**src/rtl/md_pkg.sv**
```systemverilog
// rtl/md_pkg.sv - shared encodings for the md issue controller (op classes, mdctr codes, FSM states, default TIMEOUT)
package md_pkg;

  typedef enum logic [3:0] {
    OP_NONE  = 4'd0,
    OP_MULT  = 4'd1,
    OP_MULTU = 4'd2,
    OP_DIV   = 4'd3,
    OP_DIVU  = 4'd4,
    OP_MTHI  = 4'd5,
    OP_MTLO  = 4'd6,
    OP_MFHI  = 4'd7,
    OP_MFLO  = 4'd8
  } md_op_e;

  localparam logic [2:0] MDCTR_MULT  = 3'd0;
  localparam logic [2:0] MDCTR_MULTU = 3'd1;
  localparam logic [2:0] MDCTR_DIV   = 3'd2;
  localparam logic [2:0] MDCTR_DIVU  = 3'd3;

  typedef enum logic [1:0] {
    ST_IDLE  = 2'd0,
    ST_ISSUE = 2'd1,
    ST_WAIT  = 2'd2
  } md_state_e;

  localparam int MD_TIMEOUT_DEFAULT = 16;

  // MULT..DIVU are numbered one above their mdctr code
  function automatic logic [2:0] op_to_mdctr(input logic [3:0] op);
    logic [3:0] code;
    code = op - 4'd1;
    return code[2:0];
  endfunction

endpackage

```
**src/rtl/md_watchdog.sv**
```systemverilog
// rtl/md_watchdog.sv - busy timeout counter with sticky error, used only when MD_WATCHDOG_EN is defined
module md_watchdog
  import md_pkg::*;
#(
  parameter int TIMEOUT = MD_TIMEOUT_DEFAULT
) (
  input  logic clk,
  input  logic rst,
  input  logic clear,
  input  logic tick,
  output logic expire,
  output logic md_err
);

  localparam int CW = $clog2(TIMEOUT + 1);

  logic [CW-1:0] cnt;

  // this WAIT cycle's busy tick is the one that brings the count to TIMEOUT
  always_comb begin
    expire = tick && (cnt == CW'(TIMEOUT - 1));
  end

  // saturating busy-cycle count, restarted whenever a new op enters WAIT
  always_ff @(posedge clk or posedge rst) begin
    if (rst) begin
      cnt <= '0;
    end else if (clear) begin
      cnt <= '0;
    end else if (tick && (cnt != CW'(TIMEOUT))) begin
      cnt <= cnt + 1'b1;
    end
  end

  // error stays set until reset
  always_ff @(posedge clk or posedge rst) begin
    if (rst) begin
      md_err <= 1'b0;
    end else if (expire) begin
      md_err <= 1'b1;
    end
  end

endmodule

```
**src/rtl/md_issue_ctrl.sv**
```systemverilog
// rtl/md_issue_ctrl.sv - md hazard stall and multdiv issue control; optional busy watchdog under MD_WATCHDOG_EN
module md_issue_ctrl
  import md_pkg::*;
#(
  parameter int TIMEOUT = MD_TIMEOUT_DEFAULT
) (
  input  logic       clk,
  input  logic       rst,
  input  logic [3:0] id_md_op,
  input  logic       hold,
  input  logic       busy,
  output logic       stall_md,
  output logic       start,
  output logic [2:0] mdctr,
  output logic       hiwrite,
  output logic       lowrite,
  output logic       md_err
);

  md_state_e state, state_nxt;
  logic      is_md;
  logic      issue;
  logic      issue_md;
  logic      wd_expire;

  // hazard detection, issue qualification and next state
  always_comb begin
    is_md     = (id_md_op >= OP_MULT) && (id_md_op <= OP_MFLO);
    stall_md  = is_md && ((state != ST_IDLE) || busy);
    issue     = (id_md_op >= OP_MULT) && (id_md_op <= OP_MTLO) && !stall_md && !hold;
    issue_md  = issue && (id_md_op <= OP_DIVU);
    state_nxt = state;
    case (state)
      ST_IDLE:  if (issue_md) state_nxt = ST_ISSUE;
      // busy is not yet visible during ISSUE, so it is never sampled there
      ST_ISSUE: state_nxt = ST_WAIT;
      ST_WAIT:  if (!busy || wd_expire) state_nxt = ST_IDLE;
      default:  state_nxt = ST_IDLE;
    endcase
  end

  // state register and registered pulses to multdiv / HI / LO
  always_ff @(posedge clk or posedge rst) begin
    if (rst) begin
      state   <= ST_IDLE;
      start   <= 1'b0;
      mdctr   <= MDCTR_MULT;
      hiwrite <= 1'b0;
      lowrite <= 1'b0;
    end else begin
      state   <= state_nxt;
      start   <= issue_md;
      hiwrite <= issue && (id_md_op == OP_MTHI);
      lowrite <= issue && (id_md_op == OP_MTLO);
      if (issue_md) begin
        mdctr <= op_to_mdctr(id_md_op);
      end
    end
  end

`ifdef MD_WATCHDOG_EN
  md_watchdog #(
    .TIMEOUT(TIMEOUT)
  ) u_md_watchdog (
    .clk    (clk),
    .rst    (rst),
    .clear  (state == ST_ISSUE),
    .tick   ((state == ST_WAIT) && busy),
    .expire (wd_expire),
    .md_err (md_err)
  );
`else
  assign wd_expire = 1'b0;
  assign md_err    = 1'b0;
`endif

endmodule

```
**config.mk**
```make
export PLATFORM = ihp-sg13g2
export DESIGN_NAME = md_issue_ctrl
export DESIGN_NICKNAME = d
export VERILOG_FILES = /design/src/rtl/md_pkg.sv /design/src/rtl/md_watchdog.sv /design/src/rtl/md_issue_ctrl.sv
export SDC_FILE = /design/constraint.sdc
export NUM_CORES = 1
export LEC_CHECK = 0
export ABC_CLOCK_PERIOD_IN_PS = 1150
export BUFFER_PORTS_ARGS = -buffer_cell sg13g2_buf_4
export CAP_MARGIN = 20
export CORE_AREA = 20 20 83 86
export CTS_BUF_LIST = sg13g2_buf_4 sg13g2_buf_8
export DETAILED_ROUTE_END_ITERATION = 12
export DIE_AREA = 0 0 103 106
export GPL_TIMING_DRIVEN = 0
export PLACE_DENSITY_LB_ADDON = 0.3
export SYNTH_ARGS = -nofsm -noshare
export SYNTH_HDL_FRONTEND = slang
export SYNTH_SLANG_ARGS = --single-unit
```
**constraint.sdc**
```tcl
create_clock -name clk -period 1.15 [get_ports clk]
set_clock_uncertainty 0.1 [all_clocks]
set_input_delay 0.115 -clock clk [delete_from_list [all_inputs] [get_ports clk]]
set_output_delay 0.115 -clock clk [all_outputs]
set_load 0.005 [all_outputs]
```
# Word-level counts from Yosys, hierarchy flattened
# Cells that the tools add are included.
# totals
ff_bits,8
input_bits,8
output_inout_bits,8
# classes
add_sub_neg,1
n_lt_le_gt_ge,4
n_eq_ne,6
muxes,3
reduce_logical,14
# op_table
operator,count
$eq A4 B3 Y1 const B,2
$le A4 B3 Y1 const B,2
$logic_and A1 B1 Y1,8
$pmux W2 S3,1
$ge A4 B1 Y1 const B,1
$le A4 B4 Y1 const B,1
$mux W2,2
$ne A2 B2 Y1 const B,2
$sub A3 B1 Y3 const B,1
$eq A2 B1 Y1 const B,1
$eq A2 B2 Y1 const B,1
$logic_not A1 Y1,2
$logic_not A2 Y1,1
$reduce_and A2 Y1,1
$reduce_bool A2 Y1,1
$logic_or A1 B1 Y1,1

# Longest topological paths before layout
# Gate-level depths: netlist of run 1.
# depth
word_depth,9
ltp_mapped,4
ltp_nobuf,4

# Worst setup path before layout of run 1
# No wires, ideal clock.
# synth_path
path_type,register -> register
startpoint,register state[0]
endpoint,register mdctr[1]
setup_time_ps,119
arrival_time_ps,671
required_time_ps,931
slack_ps,261
stages_incl_launch_ff,5
n_path_buf,0
synth_period_minus_slack_ps,889
path_cell_list,dfrbpq_1 -> nor3_2 -> nand3b_1 -> mux2_1 -> a21o_1
# synth_via
elab_chain_len,7
# synth_lines
element,line,rtl
start: declaration,md_issue_ctrl.sv:20,"md_state_e state, state_nxt;"
start signal: assignment,md_issue_ctrl.sv:51,state <= state_nxt;
$reduce_bool A2 Y1,md_issue_ctrl.sv:29,stall_md = is_md && ((state != ST_IDLE) || busy);
$logic_or A1 B1 Y1,md_issue_ctrl.sv:29,
$logic_and A1 B1 Y1,md_issue_ctrl.sv:29,
$logic_not A1 Y1,md_issue_ctrl.sv:30,issue = (id_md_op >= OP_MULT) && (id_md_op <= OP_MTLO) && !stall_md && !hold;
$logic_and A1 B1 Y1 (2 in a row),md_issue_ctrl.sv:30,
$logic_and A1 B1 Y1,md_issue_ctrl.sv:31,issue_md = issue && (id_md_op <= OP_DIVU);
end signal: assignment,md_issue_ctrl.sv:56,mdctr <= op_to_mdctr(id_md_op);
end: declaration,md_issue_ctrl.sv:14,"output logic [2:0] mdctr,"
# Every way passes these cells.
# A chain may end at the register's enable or synchronous reset.

# Worst setup path after layout of run 1
# Ends and elaborated chain as after synthesis.

==> results of run 1 <==
-- layout make-up --
type | instances | area, sq um
Timing Repair Buffer | 14 | 203
Buffer | 1 | 7.26
Inverter | 3 | 16.3
Sequential cell | 8 | 392
Fill cell | 266 | 2840
Multi-Input combinational cell | 26 | 265
Tie cell | 1 | 7.26
Clock buffer | 3 | 43.5
-- flip-flops by register name, indices dropped and copies added (netlist names) --
name / cells
mdctr: 3
hiwrite: 1
start: 1
lowrite: 1
state: 2
-- worst max path at each step --
stage                     slack (ns)  cells past startpoint  startpoint  endpoint
final                           0.18                      4    state[0]  mdctr[1]
after global routing            0.08                      4    state[0]  mdctr[1]
after CTS                       0.15                      4    state[0]  mdctr[1]
after detailed placement        0.16                      4    state[0]  mdctr[1]
after global placement          0.17                      4    state[0]  mdctr[1]
after floorplan                 0.26                      4    state[0]  mdctr[1]
-- placed cells by master (no fill, tap or decap), drive strengths merged, types with 2 or more instances in the layout --
cell type / instances
nand2b: 2
nor3: 4
nand2: 2
and2: 3
nor2: 4
buf: 18
a21oi: 2
inv: 3
xor2: 2
dfrbpq: 8
-- layer usage --
layer   vias up  part of all wire (%)
Metal2      107                    45
Metal3        0                    55
Metal5        -                     0
Metal4        0                     0
Metal1      170                     -
-- per-stage QoR --
stage	cell area, sq um	power, W
after global placement	891	0.000456
final	934	0.000600
after floorplan	688	0.000421
after CTS	934	0.000607
after detailed placement	891	0.000456
after global routing	934	0.000623
-- critical path, delay by kind of cell, from the launching register on --
| family | cells | cell delay, ns |
|---|---|---|
| flip-flops | 1 | 0.19 |
| multiplexers | 1 | 0.15 |
| AND/OR/NAND/NOR | 2 | 0.31 |
| AO/OA/AOI/OAI | 1 | 0.10 |
-- power groups by stage --
stage,clock (W),combinational (W),sequential [W]
final,0.000149,0.0000599,0.000391
after global routing,0.000164,0.0000674,0.000392
after detailed placement,0,0.0000612,0.000395
after CTS,0.000155,0.0000615,0.000391
after global placement,0,0.0000607,0.000395
after floorplan,0,0.0000271,0.000394
-- logic make-up after synthesis --
group	Yosys count	share of synthesized area (%)
other cells	1	1.06
compound gates	4	5.80
flops	8	57.0
simple gates	18	23.7
xor+xnor	3	6.33
buf+inv	4	3.43
mux	1	2.64
==> metrics.md, run 1 <==
| Metric | Value |
|---|---|
| Outcome | `finished clean` |
| Max-cap viol count | `0` |
| Ports | `16` |
| Vert. Die Dim | `106 microns` |
| DR WL Metal4 | `0 microns` |
| Sequential power share | `65.2%` |
| Peak supply drop | `2.31 mV` |
| Fin. Hold Viols | `0` |
| Hold path depth | `2` |
| DRT Pass-1 Iters | `3` |
| Synth Flop Type | `dfrbpq_1` |
| # setup viols final | `0` |
| Peak fanout along the critical path | `4` |
| GRT busiest layer | `Metal2` |
| YS warnings | `1` |
| Int Pwr | `0.000517 W` |
| Final period utilization | `84.7%` |
| Reg2Reg Capture Point | `mdctr[1]` |
| Mapped cell area | `688 sq um` |
| Worst r2r path cells | `4` |
| Final core occ | `24.8%` |
| Register bit count reported by yosys | `8` |
| Fmax | `1030 MHz` |
| CP Capture Type | `flip-flop` |
| Most common cell in the netlist | `dfrbpq_1` |
| Core area | `3770 sq um` |
| Pwr Density | `642 nW/um^2` |
| Max Slew Vio Count | `0` |
| Metal3 WL | `686 microns` |
| Slew @ Worst Pin | `0.209 ns` |
| Via count | `277` |
| Global placement routability congestion | `0.537` |
| Site row count | `16` |
| Gr usage total | `1.83%` |
| Total CTS buffers | `3` |
| Clock-pin slew on the worst setup and hold paths | `0.03 ns` |
| Synth top area share | `57.0%` |
| Routed len/inst | `22.2 microns` |
| Min-delay worst type | `in -> reg` |
| Sequential area share after synthesis | `57.0%` |
| Flop-to-flop setup slack | `0.18 ns` |
| Setup TNS Final | `0 ns` |
| Die area | `10900 sq um` |
| HPWL after detailed placement | `1080 microns` |
| Layout Cells excl Fill | `56` |
| Metal2 WL | `555 microns` |
| Critical path cell sequence | `nor3_2, nand3b_1, mux2_1, a21o_1` |
| Syn nets | `47` |
| Grt Metal4 use | `0%` |
| Fin worst setup slack | `0.176 ns` |
| Syn avg cell area | `17.6 sq um` |
| Hold Buf Count CTS | `0` |
| DP Worst Slack | `0.160 ns` |
| Final min period | `0.974 ns` |
| Hold Crit Endpoint | `lowrite` |
| Overflow after GRT | `0` |
| Share of cells above drive strength 1 | `32.1%` |
| Reg2reg start | `state[0]` |
| Clock share of power | `24.8%` |
| Leak Pwr | `182 nW` |
| DRT iter0 DRCs | `8` |
| Placed Cells | `53` |
| RSZ-0062 raised after global routing | `false` |
| Layout Nets | `66` |
| Hold_ws | `0.00712 ns` |
| CP Class | `reg -> reg` |
| Grt Metal3 use | `3.39%` |
| Vias in the first global route | `313` |
| Number of remaining DRC errors | `0` |
| Htree depth | `1` |
| Die Wd | `103 microns` |
| Distinct cells, synth | `19` |
| PortBufs | `14` |
| Cells after Synth | `39` |
| TAP cells | `0` |
| Critical Path RT | `1.10 ns` |
| Max-fanout violation count | `0` |
| Sw frac | `13.8%` |
| CTS root buffer | `buf_4` |
| Antenna violations before repair | `0` |
| Slew headroom | `91.7%` |
| Largest net degree at the start of global routing | `9` |
| CTS tree | `done` |
| # diodes | `0` |
| CTS resizes | `0` |
| CTS Buffer Depth | `2` |
| Post-synth top area cell | `dfrbpq_1` |
| Metal2 global-route usage | `4.00%` |
| Combinational share of power | `10.0%` |
| Top cells by area, synth | `dfrbpq_1, nor2_1, xor2_1` |
| Clock sink total | `8` |
| CP peak stage delay | `0.19 ns` |
| Post-DRT Antenna Nets | `0` |
| Worst skew pair latency | `0.16 ns` |
| Vias/cell | `4.95` |
| Hold Path Origin | `id_md_op[0]` |
| Setup Buffers After CTS | `0` |
| DRT Wirelength | `1240 microns` |
| WP data arrival | `0.92 ns` |
| First-pass GRT wire length | `2010 microns` |
| Nature of the critical path startpoint | `flip-flop` |
| Area Growth Syn to Fin | `35.9%` |
| Switching power | `0.0000829 W` |
| Crit path max-delay cell type | `dfrbpq_1` |
| Starting density of the core | `18.2%` |
| Synth cell count leaders | `dfrbpq_1, nor2_1, and2_1, inv_1, nor3_1` |
No activity file was read; power rests on OpenSTA's default activity.
==> inputs of run 2 (changes only) <==
Settings changed: ABC_CLOCK_PERIOD_IN_PS 1150 to 1000.
Clock period 1.15 ns to 1 ns, I/O delays scaled along.
==> metrics.md, run 2 (synthesis gave the netlist of run 1 again) <==
| Metric | Value |
|---|---|
| Min-delay worst type | `in -> reg` |
| WP data arrival | `0.89 ns` |
| Combinational share of power | `10.9%` |
| Crit path max-delay cell type | `dfrbpq_2` |
| Fin worst setup slack | `0.0532 ns` |
| Final min period | `0.947 ns` |
| Commonest non-fill, non-tap cell in the layout | `buf_4` |
| Clock sink total | `8` |
| # diodes | `0` |
| Slew headroom | `91.7%` |
| DR WL Metal4 | `0 microns` |
| Gr usage total | `1.85%` |
| Vias in the first global route | `321` |
| Sw frac | `13.9%` |
| DRT iter0 DRCs | `9` |
| Layout Nets | `70` |
| Sequential power share | `64.5%` |
| CTS Buffer Depth | `2` |
| Flop-to-flop setup slack | `0.05 ns` |
| Overflow after GRT | `0` |
| Slew @ Worst Pin | `0.209 ns` |
| Die Wd | `103 microns` |
| Total CTS buffers | `3` |
| First-pass GRT wire length | `2040 microns` |
| CP Class | `reg -> reg` |
| # setup viols final | `0` |
| Leak Pwr | `179 nW` |
| PortBufs | `14` |
| Max-fanout violation count | `0` |
| Metal2 WL | `610 microns` |
| Vert. Die Dim | `106 microns` |
| Routed len/inst | `21.9 microns` |
| Final Total Pwr | `0.000699 W` |
| Top reg by flops | `mdctr` |
| Crit path from | `state[1]` |
| Max Slew Vio Count | `0` |
| Most frequent cells in the layout | `buf_4, dfrbpq_1, nor2_1` |
| CP peak stage delay | `0.19 ns` |
| Worst r2r path cells | `4` |
| Largest register FFs | `3` |
| Site row count | `16` |
| Post-DRT Antenna Nets | `0` |
| Nature of the critical path startpoint | `flip-flop` |
| DP Worst Slack | `0.00992 ns` |
| Peak supply drop | `2.67 mV` |
| Layout Cells excl Fill | `60` |
| Largest net degree at the start of global routing | `9` |
| Setup TNS Final | `0 ns` |
| Core area | `3770 sq um` |
| RSZ-0062 raised after global routing | `true` |
| Global placement routability congestion | `0.537` |
| Pwr Density | `709 nW/um^2` |
| Die area | `10900 sq um` |
| Int Pwr | `0.000602 W` |
| Share of cells above drive strength 1 | `33.3%` |
| Clock share of power | `24.6%` |
| Reg2Reg Capture Point | `mdctr[1]` |
| Area Growth Syn to Fin | `43.3%` |
| Outcome | `finished clean` |
| Metal3 WL | `703 microns` |
| CTS tree | `done` |
| Critical path cell sequence | `nor3_2, nand3b_1, mux2_1, a21o_1` |
| Starting density of the core | `18.2%` |
| Fmax | `1060 MHz` |
| DRT Pass-1 Iters | `3` |
| HPWL after detailed placement | `1080 microns` |
| Top flop regs | `mdctr (3), state (2)` |
| Switching power | `0.0000970 W` |
| Clock-pin slew on the worst setup and hold paths | `0.03 ns` |
| Via count | `296` |
| TAP cells | `0` |
| Antenna violations before repair | `0` |
| Fin. Hold Viols | `0` |
| Max-cap viol count | `0` |
| Vias/cell | `4.93` |
| Ports | `16` |
| Peak fanout along the critical path | `4` |
| CP Capture Type | `flip-flop` |
| Critical Path RT | `0.95 ns` |
| Worst skew pair latency | `0.16 ns` |
| Htree depth | `1` |
| DRT Wirelength | `1310 microns` |
| Reg2reg start | `state[1]` |
| Final period utilization | `94.7%` |
| Worst setup path end | `mdctr[1]` |
| Number of remaining DRC errors | `0` |
| Placed Cells | `53` |
| Hold_ws | `0.00261 ns` |
| CTS root buffer | `buf_4` |
## run 2: through the flow
step                area, sq um  utilization (%)
detailed placement          891             23.6
global placement            891             23.6
global route                985             26.1
CTS                         967             25.6
floorplan                   688                -
finish                      985             26.1
## run 2: power by group through the flow
stage	logic [W]	registers (W)	clock network [W]
after global placement	0.0000698	0.000454	0
after detailed placement	0.0000704	0.000454	0
after CTS	0.0000751	0.000450	0.000178
after floorplan	0.0000311	0.000453	0
after global routing	0.0000851	0.000452	0.000188
final	0.0000761	0.000451	0.000172
## run 2: cell type report
class | instances | area (sq um)
clock buffer | 3 | 43.5
inverter | 3 | 16.3
multi-input combinational | 26 | 265
tie | 1 | 7.26
sequential | 8 | 396
buffer | 1 | 7.26
timing repair buffer | 18 | 250
fill | 267 | 2790
## run 2: how the worst min path moves through the flow
stage,start,endpoint,slack (ns),cells after the start
after global routing,id_md_op[1],hiwrite,0.01,2
after floorplan,id_md_op[1],hiwrite,0.06,1
after global placement,id_md_op[1],hiwrite,0.16,2
after CTS,id_md_op[1],hiwrite,0.003,2
after detailed placement,id_md_op[0],lowrite,0.16,2
final,id_md_op[1],hiwrite,0.003,2
## run 2: metal layers
metal,part of all wire [%],global-route usage (%),vias up
Metal4,0,0,0
Metal5,0,0,-
Metal3,54,3.42,0
Metal1,-,-,175
Metal2,46,4.05,121
## run 2: critical path: cells and delay by family (launching register included)
family	cells	cell delay (ns)
simple gates	2	0.29
flops	1	0.19
mux	1	0.15
compound gates	1	0.10
## run 2: what timing repair did
item / in CTS / in global routing
endpoints found under the setup margin: 0 / 2
endpoints found under the hold margin: 1 / 0
gates resized for setup: 0 / 2
hold buffers: 2 / 0
setup buffers: 0 / 2
